File: config.mk
export PLATFORM = ihp-sg13g2
export DESIGN_NAME = au_div_4b
export DESIGN_NICKNAME = d
export VERILOG_FILES = /design/src/rtl/au_div_4b.sv
export SDC_FILE = /design/constraint.sdc
export NUM_CORES = 1
export LEC_CHECK = 0
export ABC_AREA = 1
export ABC_CLOCK_PERIOD_IN_PS = 1000
export BUFFER_PORTS_ARGS = -buffer_cell sg13g2_buf_2
export CAP_MARGIN = 10
export CORE_UTILIZATION = 40
export CTS_CLUSTER_SIZE = 5
export DETAILED_ROUTE_END_ITERATION = 16
export GPL_ROUTABILITY_DRIVEN = 0
export SETUP_SLACK_MARGIN = 0.2
export SLEW_MARGIN = 20
export SYNTH_ARGS = -nofsm -noshare
export SYNTH_HDL_FRONTEND = slang
export SYNTH_SLANG_ARGS = --single-unit
File: constraint.sdc
create_clock -name clk -period 1 [get_ports clk]
set_input_delay 0.15 -clock clk [delete_from_list [all_inputs] [get_ports clk]]
set_output_delay 0.15 -clock clk [all_outputs]
set_load 0.01 [all_outputs]
File: src/rtl/au_div_4b.sv
// Sequential 4-bit unsigned restoring divider: one trial subtraction per cycle,
// four iterations, start/busy/done handshake with registered Q, R and DZ.
module au_div_4b (
  input  logic       clk,
  input  logic       reset,
  input  logic       start,
  input  logic [3:0] A,
  input  logic [3:0] B,
  output logic       busy,
  output logic       done,
  output logic [3:0] Q,
  output logic [3:0] R,
  output logic       DZ
);

  typedef enum logic [1:0] {IDLE, CALC, DONE} state_t;

  state_t     state_q;
  logic [4:0] rem_q;
  logic [3:0] quo_q;
  logic [3:0] div_q;
  logic [1:0] cnt_q;
  logic       busy_q;
  logic       done_q;
  logic [3:0] q_q;
  logic [3:0] r_q;
  logic       dz_q;

  logic [4:0] sh_d;
  logic [4:0] t_d;
  logic [4:0] rem_d;
  logic [3:0] quo_d;

  // rem stays below div, so bit 4 of the 5-bit difference is a clean borrow flag.
  always_comb begin
    sh_d = {rem_q[3:0], quo_q[3]};
    t_d  = sh_d - {1'b0, div_q};
    if (!t_d[4]) begin
      rem_d = t_d;
      quo_d = {quo_q[2:0], 1'b1};
    end else begin
      rem_d = sh_d;
      quo_d = {quo_q[2:0], 1'b0};
    end
  end

  always_ff @(posedge clk) begin
    if (reset) begin
      state_q <= IDLE;
      rem_q   <= '0;
      quo_q   <= '0;
      div_q   <= '0;
      cnt_q   <= '0;
      busy_q  <= 1'b0;
      done_q  <= 1'b0;
      q_q     <= '0;
      r_q     <= '0;
      dz_q    <= 1'b0;
    end else begin
      case (state_q)
        IDLE: begin
          done_q <= 1'b0;
          if (start) begin
            if (B != 4'd0) begin
              quo_q   <= A;
              div_q   <= B;
              rem_q   <= '0;
              cnt_q   <= '0;
              busy_q  <= 1'b1;
              state_q <= CALC;
            end else begin
              q_q     <= 4'hF;
              r_q     <= A;
              dz_q    <= 1'b1;
              done_q  <= 1'b1;
              state_q <= DONE;
            end
          end
        end
        CALC: begin
          rem_q <= rem_d;
          quo_q <= quo_d;
          cnt_q <= cnt_q + 2'd1;
          // Result registers load on the final iteration so they are valid with done.
          if (cnt_q == 2'd3) begin
            q_q     <= quo_d;
            r_q     <= rem_d[3:0];
            dz_q    <= 1'b0;
            busy_q  <= 1'b0;
            done_q  <= 1'b1;
            state_q <= DONE;
          end
        end
        DONE: begin
          done_q  <= 1'b0;
          state_q <= IDLE;
        end
        default: begin
          busy_q  <= 1'b0;
          done_q  <= 1'b0;
          state_q <= IDLE;
        end
      endcase
    end
  end

  assign busy = busy_q;
  assign done = done_q;
  assign Q    = q_q;
  assign R    = r_q;
  assign DZ   = dz_q;

endmodule

==> run_results.csv, run 1 <==
group,metric,value,unit
status,status,"finished with violations",
critical_path,crit_path_end_kind,"flip-flop",
timing,worst_slack,-0.1651,ns
global_route,grt_max_degree,9,
clock_tree,cts_tree,"done",
die,dieArea,13170,µm²
clock_tree,cts_root_buffer,"buf_4",
critical_path,reg2reg_from,"div_q[0]",
die,nWellTaps,0,
clock_tree,numCtsBuffers,5,
yosys,syn_area,2546,µm²
final_layout,fin_area,3636,µm²
route,vias,1273,
yosys,avgSynthCellArea,15.43,µm²
timing,rsz0062_at_grt,"true",
global_route,grt_pass1_wl,7.876,mm
timing,setup_viol,10,
yosys,netlist_instances,165,
final_layout,layout_commonest_cell,"buf_1",
route,first_pass_iters,4,
timing,drv_fanout,0,
critical_path,critPathSlowestCell,"dfrbpq_2",
timing,finalHoldViolCount,0,
place,dpl-instance-area,3264,µm²
critical_path,cpMostUsedCell,"nand2_2",
min_path,hold_path_end,"DZ",
global_route,grt_overflow,0,
yosys,yosys_warnings,1,
die,start_util,42.52,%
power,irDropWorstVdd,11.74,mV
critical_path,critical_path_class,"flip-flop to flip-flop",
place,dp_hpwl,3.653,mm
min_path,hold_path.class,"input port to flip-flop",
yosys,ys_ff_latch,27,
die,pin_count,22,
route,remaining_drc_errors,0,
critical_path,start_kind,"flip-flop",
clock_tree,cts.sinks,27,
critical_path,worstRegToRegCells,15,
route,first_iter_violations,92,
route,wl_metal3,1.979,mm
final_layout,fill_cells,330,
timing,slew_headroom,93.20,%
final_layout,area_delta_synth_final,42.84,%
final_layout,final_cell_mix,"buf_1 (39), buf_2 (30), tiehi (27)",
yosys,ys_seq_area_share,51.96,%
die,num_rows,20,
die,core_area,5988,µm²
min_path,min_from,"reset",
final_layout,nets,278,
timing,hold_slack,0.1121,ns
critical_path,path_cells,"inv_4 > nor2_2 > o21ai_1 > nand2_1 > nand2_2 > nand2_2 > nand2_2 > nand2_2 > nand2_2 > inv_4 > nor2_2 > nand2_2 > nand2_2 > nor2b_1 > nor2_1",
critical_path,ff2ff_setup_slack,-0.17,ns
global_route,antenna_found_initial,0,
timing,finalCriticalPeriod,1.165,ns
route,routed_wl,4.690,mm
power,leakage,0.1686,µW
power,powerDensity,750.0,nW/µm²
critical_path,r2r_end,"rem_q[2]",
critical_path,required,1.08,ns
clock_tree,cts_hold_repair.buffers,0,
route,wire_per_inst,17.50,µm
yosys,ys.flop_type,"dfrbpq_1",
global_route,grt_pass1_vias,1398,
timing,fin_worst_skew,0.005700,ns
route,drt-metal2-wl,2.684,mm
final_layout,seq_area,1330,µm²
die,die_y,114.8,µm
timing,worst_pin_slew,0.1705,ns
final_layout,n_antenna_cell,0,
route,wl_metal4,27,µm
critical_path,crit_arrival,1.24,ns
critical_path,cpPeakStageDelay,0.20,ns
final_layout,multi_input_area,1125,µm²
flow_run,maxCapViolCount,0,
clock_tree,clk_latency,0.20,ns
timing,drv_slew,0,
place,place.port_buffers,21,
timing,period_share,116.5,%
status,violations,"negative setup slack",
route,via_per_inst,4.750,
min_path,hold_depth,2,
yosys,synthDistinctLibCells,26,
die,die-width,114.8,µm
clock_tree,clk_pin_slew_worst_paths,0.05,ns
final_layout,drive_above_1_share,35.07,%
route,ant_nets,0,
clock_tree,htreeDepth,2,
clock_tree,clock_path_buffers,2,
global_route,track_usage,5.489,%
timing,clock.fmax,858.3,MHz
critical_path,path_max_fanout,5,
route,highest_layer,"Metal4",
[how the worst max path moves through the flow]
stage,endpoint,from,slack (ns),cells after the start
after global routing,R[3],div_q[0],-0.28,13
after global placement,rem_q[0],div_q[1],-0.10,13
final,rem_q[2],div_q[0],-0.17,15
after floorplan,rem_q[1],div_q[0],-0.07,15
after CTS,R[0],div_q[1],-0.13,13
after detailed placement,rem_q[2],div_q[1],-0.12,15
[worst max-delay path, delay by kind of cell (launching register included)]
kind	cells	cell delay [ns]
AO/OA/AOI/OAI	1	0.12
AND/OR/NAND/NOR	12	0.65
flip-flops	1	0.20
buffers and inverters	2	0.08
[metal layers]
metal	vias up	global-route usage, %
Metal1	738	-
Metal2	523	13.66
Metal3	12	8.858
Metal4	0	0
Metal5	-	0
[per-stage QoR]
| step | TNS [ns] | power (µW) | worst slack, ns | std cells | utilization, % |
|---|---|---|---|---|---|
| after floorplan | -0.3285 | 1979 | -0.06558 | 191 | - |
| after global placement | -0.7399 | 2187 | -0.1049 | 247 | 54.52 |
| after detailed placement | -1.047 | 2193 | -0.1232 | 247 | 54.52 |
| after CTS | -1.088 | 2707 | -0.1342 | 265 | 59.64 |
| after global routing | -2.469 | 2867 | -0.2799 | 268 | 60.73 |
| final | -1.379 | 2727 | -0.1651 | 268 | 60.73 |
[final cells by class]
cell class,count,share of cell area (%)
clock buffer,7,2.395
clock inverter,1,0.1497
inverter,21,3.942
multi-input combinational,111,30.94
sequential,27,36.58
tie,27,5.389
timing repair buffer,74,20.61
[synthesized netlist by cell type (2+ instances only)]
library cell | count | share of area (%)
a21oi_1 | 21 | 7.5
a221oi_1 | 2 | 1.1
dfrbpq_1 | 27 | 52
inv_1 | 16 | 3.4
inv_2 | 2 | 0.57
inv_4 | 3 | 1.3
nand2_1 | 19 | 5.4
nand2_2 | 9 | 3.8
nand3_1 | 6 | 2.1
nor2_1 | 15 | 4.3
nor2_2 | 4 | 1.7
nor2b_1 | 4 | 1.4
nor3_1 | 2 | 0.71
o21ai_1 | 21 | 7.5
xnor2_1 | 3 | 1.7
[cell families after synthesis]
kind of cell	synth area share, %
AO/OA/AOI/OAI	16.68
XOR/XNOR	2.281
buffers and inverters	7.983
flip-flops	51.96
other	0.2851
AND/OR/NAND/NOR	20.81
[sequential cells by signal, indices dropped and copies added (netlist names)]
| register | cells |
|---|---|
| DZ | 1 |
| Q | 4 |
| R | 4 |
| busy | 1 |
| cnt_q | 2 |
| div_q | 4 |
| done | 1 |
| quo_q | 4 |
| rem_q | 4 |
| state_q | 2 |
[timing repair]
| action | in CTS | in global routing |
|---|---|---|
| setup buffers | 10 | 3 |
| pin swaps | 11 | 15 |
| hold endpoints to repair | 0 | 0 |
| gates resized for setup | 22 | 14 |
| setup endpoints to repair | 27 | 27 |
[power by group]
part           total (µW)  switching [µW]  internal (µW)
combinational         645             333            313
sequential           1640            39.0           1600
clock                 439             229            210
Note: power is estimated with default switching activity, not from simulation.
==> inputs of run 2 (changes only) <==
- PLACE_DENSITY: not set -> 0.72
==> run 2 against run 1 <==
The flow still finishes with violations (negative setup slack). Critical path depth stayed put. Sequential cell count stayed put. Critical endpoint unchanged. Non-clock buffer count is 1 higher. Final cell count is 0.37% higher. Total power is 0.80% lower. Count of clock-buffer cells in the layout stayed put. Fmax hardly changed. Combinational power is 4.8% lower. Clock power is 2% higher. Clock skew is 0.0013 ns higher. Largest power group unchanged.
==> run_results.csv, run 2 (synthesized netlist as in run 1, its figures left out) <==
group,metric,value,unit
route,remaining_drc_errors,0,
place,dp_hpwl,3.542,mm
timing,period_share,116.6,%
route,vias,1281,
power,power,2705,µW
clock_tree,htreeDepth,2,
die,start_util,42.52,%
global_route,grt_pass1_wl,7.617,mm
final_layout,area_delta_synth_final,39.70,%
final_layout,multi_input_area,1118,µm²
timing,drv_fanout,0,
final_layout,seq_area,1330,µm²
route,wl_metal4,31,µm
critical_path,crit_path_end,"rem_q[2]",
power,internal-power,2094,µW
clock_tree,cts.sinks,27,
global_route,antenna_found_initial,0,
die,die-width,114.8,µm
final_layout,n_antenna_cell,0,
critical_path,start_kind,"flip-flop",
power,switching_share,22.59,%
final_layout,fill_cells,333,
global_route,track_usage,5.305,%
die,dieArea,13170,µm²
status,status,"finished with violations",
critical_path,critical_path_class,"flip-flop to flip-flop",
timing,finalHoldViolCount,0,
critical_path,reg2reg_from,"div_q[0]",
route,wl_metal3,1.997,mm
timing,clock.fmax,857.8,MHz
power,combPwrFrac,22.7,%
final_layout,layout_commonest_cell,"buf_1",
final_layout,final_cell_mix,"buf_1 (45), tiehi (27), buf_2 (27)",
critical_path,required,1.08,ns
critical_path,critPathSlowestCell,"dfrbpq_2",
clock_tree,clk_latency,0.20,ns
timing,fin_worst_skew,0.007035,ns
global_route,grt_overflow,0,
power,power_frac_clock,16.5,%
flow_run,maxCapViolCount,0,
clock_tree,clk_pin_slew_worst_paths,0.05,ns
power,leakage,0.1710,µW
route,routed_wl,4.776,mm
power,p_seq_share,60.8,%
die,core_area,5988,µm²
timing,worst_slack,-0.1658,ns
timing,setup_viol,10,
power,powerDensity,760.7,nW/µm²
place,place_ws,-0.1393,ns
timing,tns,-1.410,ns
critical_path,ff2ff_setup_slack,-0.17,ns
power,irDropWorstVdd,5.787,mV
critical_path,path_cells,"inv_4 > nor2_2 > o21ai_1 > nand2_1 > nand2_2 > nand2_2 > nand2_2 > nand2_2 > nand2_2 > inv_4 > nor2_2 > nand2_2 > nand2_2 > nor2b_1 > nor2_1",
critical_path,r2r_end,"rem_q[2]",
status,violations,"negative setup slack",
critical_path,setup.worst_path.start,"div_q[0]",
critical_path,crit_path_end_kind,"flip-flop",
clock_tree,clock_path_buffers,2,
global_route,grt_max_degree,9,
route,wire_per_inst,17.75,µm
final_layout,nets,279,
route,ant_nets,0,
clock_tree,cts_root_buffer,"buf_4",
route,via_per_inst,4.762,
power,p_sw,611.0,µW
route,drt-metal2-wl,2.747,mm
route,first_iter_violations,66,
clock_tree,numCtsBuffers,5,
timing,drv_slew,0,
die,num_rows,20,
die,die_y,114.8,µm
place,dpl-instance-area,3163,µm²
critical_path,critical_path_depth,15,
place,place.port_buffers,21,
die,nWellTaps,0,
timing,rsz0062_at_grt,"true",
final_layout,drive_above_1_share,32.34,%
critical_path,cp_top_family,"simple AND/OR/NAND/NOR gates",
timing,slew_headroom,92.73,%
critical_path,path_buf_inv,2,
route,first_pass_iters,4,
min_path,hold_path.class,"input port to flip-flop",
timing,finalCriticalPeriod,1.166,ns
critical_path,cpPeakStageDelay,0.20,ns
global_route,grt_pass1_vias,1334,
die,pin_count,22,
critical_path,crit_arrival,1.25,ns
critical_path,cpMostUsedCell,"nand2_2",
timing,worst_pin_slew,0.1823,ns
clock_tree,cts_tree,"done",
critical_path,path_max_fanout,5,
critical_path,worstRegToRegCells,15,
final_layout,fin_area,3556,µm²
-- run 2: per-stage QoR --
stage | utilization, % | hold slack, ns | instances
after floorplan | - | 0.2058 | 191
after global placement | 52.82 | 0.2937 | 240
after detailed placement | 52.82 | 0.2928 | 240
after CTS | 56.73 | 0.1044 | 262
after global routing | 59.39 | 0.1161 | 269
final | 59.39 | 0.1210 | 269
-- run 2: worst min-delay path by stage --
stage / from / end / slack, ns / cells after the start
6_report: reset / rem_q[0] / 0.12 / 2
4_1_cts: reset / rem_q[0] / 0.10 / 2
5_1_grt: reset / Q[1] / 0.12 / 2
2_1_floorplan: reset / Q[1] / 0.21 / 1
3_3_place_gp: DZ / DZ / 0.29 / 2
3_5_place_dp: Q[1] / Q[1] / 0.29 / 2
-- run 2: metal layers --
metal | track usage, % | up-vias | share of wire (%)
Metal3 | 8.296 | 14 | 42
Metal2 | 13.55 | 523 | 58
Metal4 | 0 | 0 | 0.65
Metal1 | - | 744 | -
Metal5 | 0 | - | 0
-- run 2: timing repair --
item / CTS / global route
gates resized for setup: 12 / 23
setup endpoints to repair: 26 / 27
setup buffers: 14 / 7
hold buffers: 0 / 0
pin swaps: 10 / 8
-- run 2: cell type report --
type | instances | share of cell area [%]
clock buffers | 7 | 2.449
clock inverters | 1 | 0.1531
inverters | 21 | 4.082
multi-input cells | 111 | 31.43
flip-flops and latches | 27 | 37.40
tie cells | 27 | 5.510
repair buffers | 75 | 18.98
-- run 2: power groups by stage --
stage	combinational (µW)	sequential, µW	clock [µW]
final	614	1640	448
after global routing	685	1650	502
after CTS	544	1640	459
after detailed placement	489	1660	0
after global placement	487	1660	0
after floorplan	312	1670	0
==> inputs of run 3 (changes only) <==
- PLACE_DENSITY: 0.72 -> not set
- PLACE_DENSITY_LB_ADDON: not set -> 0.25
==> run 3 against run 2 <==
The flow still finishes with violations (negative setup slack). Register-to-register slack improved by 0.02 ns. Sequential power about the same. Clock skew increased by 0.0027 ns. Sequential cell count unchanged. Clock power increased by 0.9%. Count of clock-buffer cells in the layout unchanged. Routed wire length increased by 3.7%. First-iteration DRC count decreased by 7.6%. Final cell count increased by 1.1%. Critical path type unchanged. Largest power group unchanged.
==> run_results.csv, run 3 (synthesized netlist as in run 1, its figures left out) <==
group,metric,value,unit
status,status,"finished with violations",
status,violations,"negative setup slack",
timing,finalHoldViolCount,0,
critical_path,path_max_fanout,5,
min_path,hold_depth,2,
clock_tree,clk_pin_slew_worst_paths,0.05,ns
die,die-width,114.8,µm
timing,period_share,114.7,%
timing,setup_viol,11,
final_layout,final_core_util,62.18,%
route,routed_wl,4.955,mm
clock_tree,cts_root_buffer,"buf_4",
final_layout,fill_cells,311,
route,wl_metal4,137,µm
route,vias,1323,
die,pin_count,22,
power,power_frac_clock,16.3,%
timing,tns,-1.245,ns
final_layout,drive_above_1_share,37.13,%
clock_tree,cts_tree,"done",
timing,finalCriticalPeriod,1.147,ns
place,place_ws,-0.1328,ns
power,p_seq_share,59.2,%
global_route,grt_overflow,0,
route,wire_per_inst,18.22,µm
global_route,grt_pass1_vias,1410,
power,leakage,0.1661,µW
power,combPwrFrac,24.6,%
final_layout,layout_commonest_cell,"buf_1",
power,p_sw,626.9,µW
route,wl_metal3,2.134,mm
critical_path,crit_arrival,1.22,ns
critical_path,start_kind,"flip-flop",
place,dp_hpwl,3.596,mm
die,nWellTaps,0,
critical_path,r2r_end,"quo_q[0]",
route,remaining_drc_errors,0,
timing,worst_slack,-0.1475,ns
clock_tree,cts_hold_repair.buffers,0,
timing,worst_pin_slew,0.1896,ns
clock_tree,numCtsBuffers,5,
power,switching_share,22.56,%
critical_path,required,1.07,ns
die,num_rows,20,
min_path,min_from,"reset",
timing,rsz0062_at_grt,"true",
global_route,grt_pass1_wl,8.078,mm
critical_path,crit_path_end_kind,"flip-flop",
die,die_y,114.8,µm
final_layout,area_delta_synth_final,46.26,%
final_layout,nets,282,
place,place.port_buffers,21,
final_layout,n_antenna_cell,0,
flow_run,maxCapViolCount,0,
timing,hold_slack,0.1525,ns
final_layout,seq_area,1330,µm²
route,first_pass_iters,4,
global_route,grt_max_degree,9,
clock_tree,clock_path_buffers,2,
critical_path,ff2ff_setup_slack,-0.15,ns
die,start_util,42.52,%
critical_path,critical_path_class,"flip-flop to flip-flop",
route,first_iter_violations,61,
power,internal-power,2151,µW
global_route,antenna_found_initial,0,
timing,drv_fanout,0,
min_path,hold_path_end,"rem_q[2]",
power,powerDensity,746.3,nW/µm²
route,drt-metal2-wl,2.683,mm
min_path,hold_path.class,"input port to flip-flop",
timing,clock.fmax,871.5,MHz
clock_tree,clk_latency,0.20,ns
timing,drv_slew,0,
final_layout,final_cell_mix,"buf_1 (41), buf_2 (30), tiehi (27)",
critical_path,worstRegToRegCells,14,
route,via_per_inst,4.864,
die,core_area,5988,µm²
final_layout,multi_input_area,1143,µm²
route,ant_nets,0,
power,irDropWorstVdd,14.73,mV
timing,fin_worst_skew,0.009738,ns
clock_tree,cts.sinks,27,
timing,slew_headroom,92.44,%
critical_path,reg2reg_from,"div_q[0]",
clock_tree,htreeDepth,2,
die,dieArea,13170,µm²
global_route,track_usage,5.649,%
[run 3: power by group through the flow]
stage / Clock (µW) / Combinational [µW] / Sequential (µW)
after floorplan: 0 / 312 / 1670
after global placement: 0 / 517 / 1660
after detailed placement: 0 / 519 / 1660
after CTS: 466 / 641 / 1640
after global routing: 511 / 754 / 1650
final: 452 / 682 / 1640
[run 3: worst max-delay path, stage by stage, from the launching register on]
cell and delay, ns:
dfrbpq_2 0.20, inv_4 0.03, nor2_2 0.04, o21ai_1 0.11, nand2_1 0.08, nand2_2 0.04, nand2_2 0.06, nand2_2 0.04
nand2_2 0.04, nand2_2 0.06, inv_4 0.04, nor2_2 0.09, buf_2 0.10, inv_2 0.03, a21oi_2 0.05
[run 3: metrics by stage]
step	instances	total power [µW]	instance area (µm²)
final	272	2778	3723
after global placement	246	2176	3242
after detailed placement	246	2180	3242
after global routing	272	2915	3723
after floorplan	191	1979	2789
after CTS	269	2749	3638
[run 3: how the worst max path moves through the flow]
| stage | start | end | slack (ns) | cells after the start |
|---|---|---|---|---|
| 3_5_place_dp | div_q[1] | rem_q[2] | -0.13 | 15 |
| 6_report | div_q[0] | quo_q[0] | -0.15 | 14 |
| 2_1_floorplan | div_q[0] | rem_q[1] | -0.07 | 15 |
| 5_1_grt | div_q[0] | R[1] | -0.26 | 14 |
| 4_1_cts | div_q[0] | R[3] | -0.14 | 13 |
| 3_3_place_gp | div_q[1] | rem_q[2] | -0.08 | 15 |
[run 3: timing repair]
| action | in CTS | in global routing |
|---|---|---|
| pin swaps | 16 | 11 |
| gates cloned | 0 | 0 |
| gates resized for setup | 31 | 16 |
| setup buffers | 15 | 3 |
| setup endpoints to repair | 27 | 27 |
[run 3: area by class of cell]
type	instances	area share, %
sequential	27	35.72
multi-input combinational	111	30.70
timing repair buffer	78	21.78
tie	27	5.263
inverter	21	4.045
clock buffer	7	2.339
clock inverter	1	0.1462
[run 3: per-layer routing]
| metal | track usage (%) | share of wire, % | vias to the layer above |
|---|---|---|---|
| Metal1 | - | - | 750 |
| Metal2 | 14.22 | 54 | 549 |
| Metal3 | 8.999 | 43 | 24 |
| Metal4 | 0 | 2.8 | 0 |
| Metal5 | 0 | 0 | - |
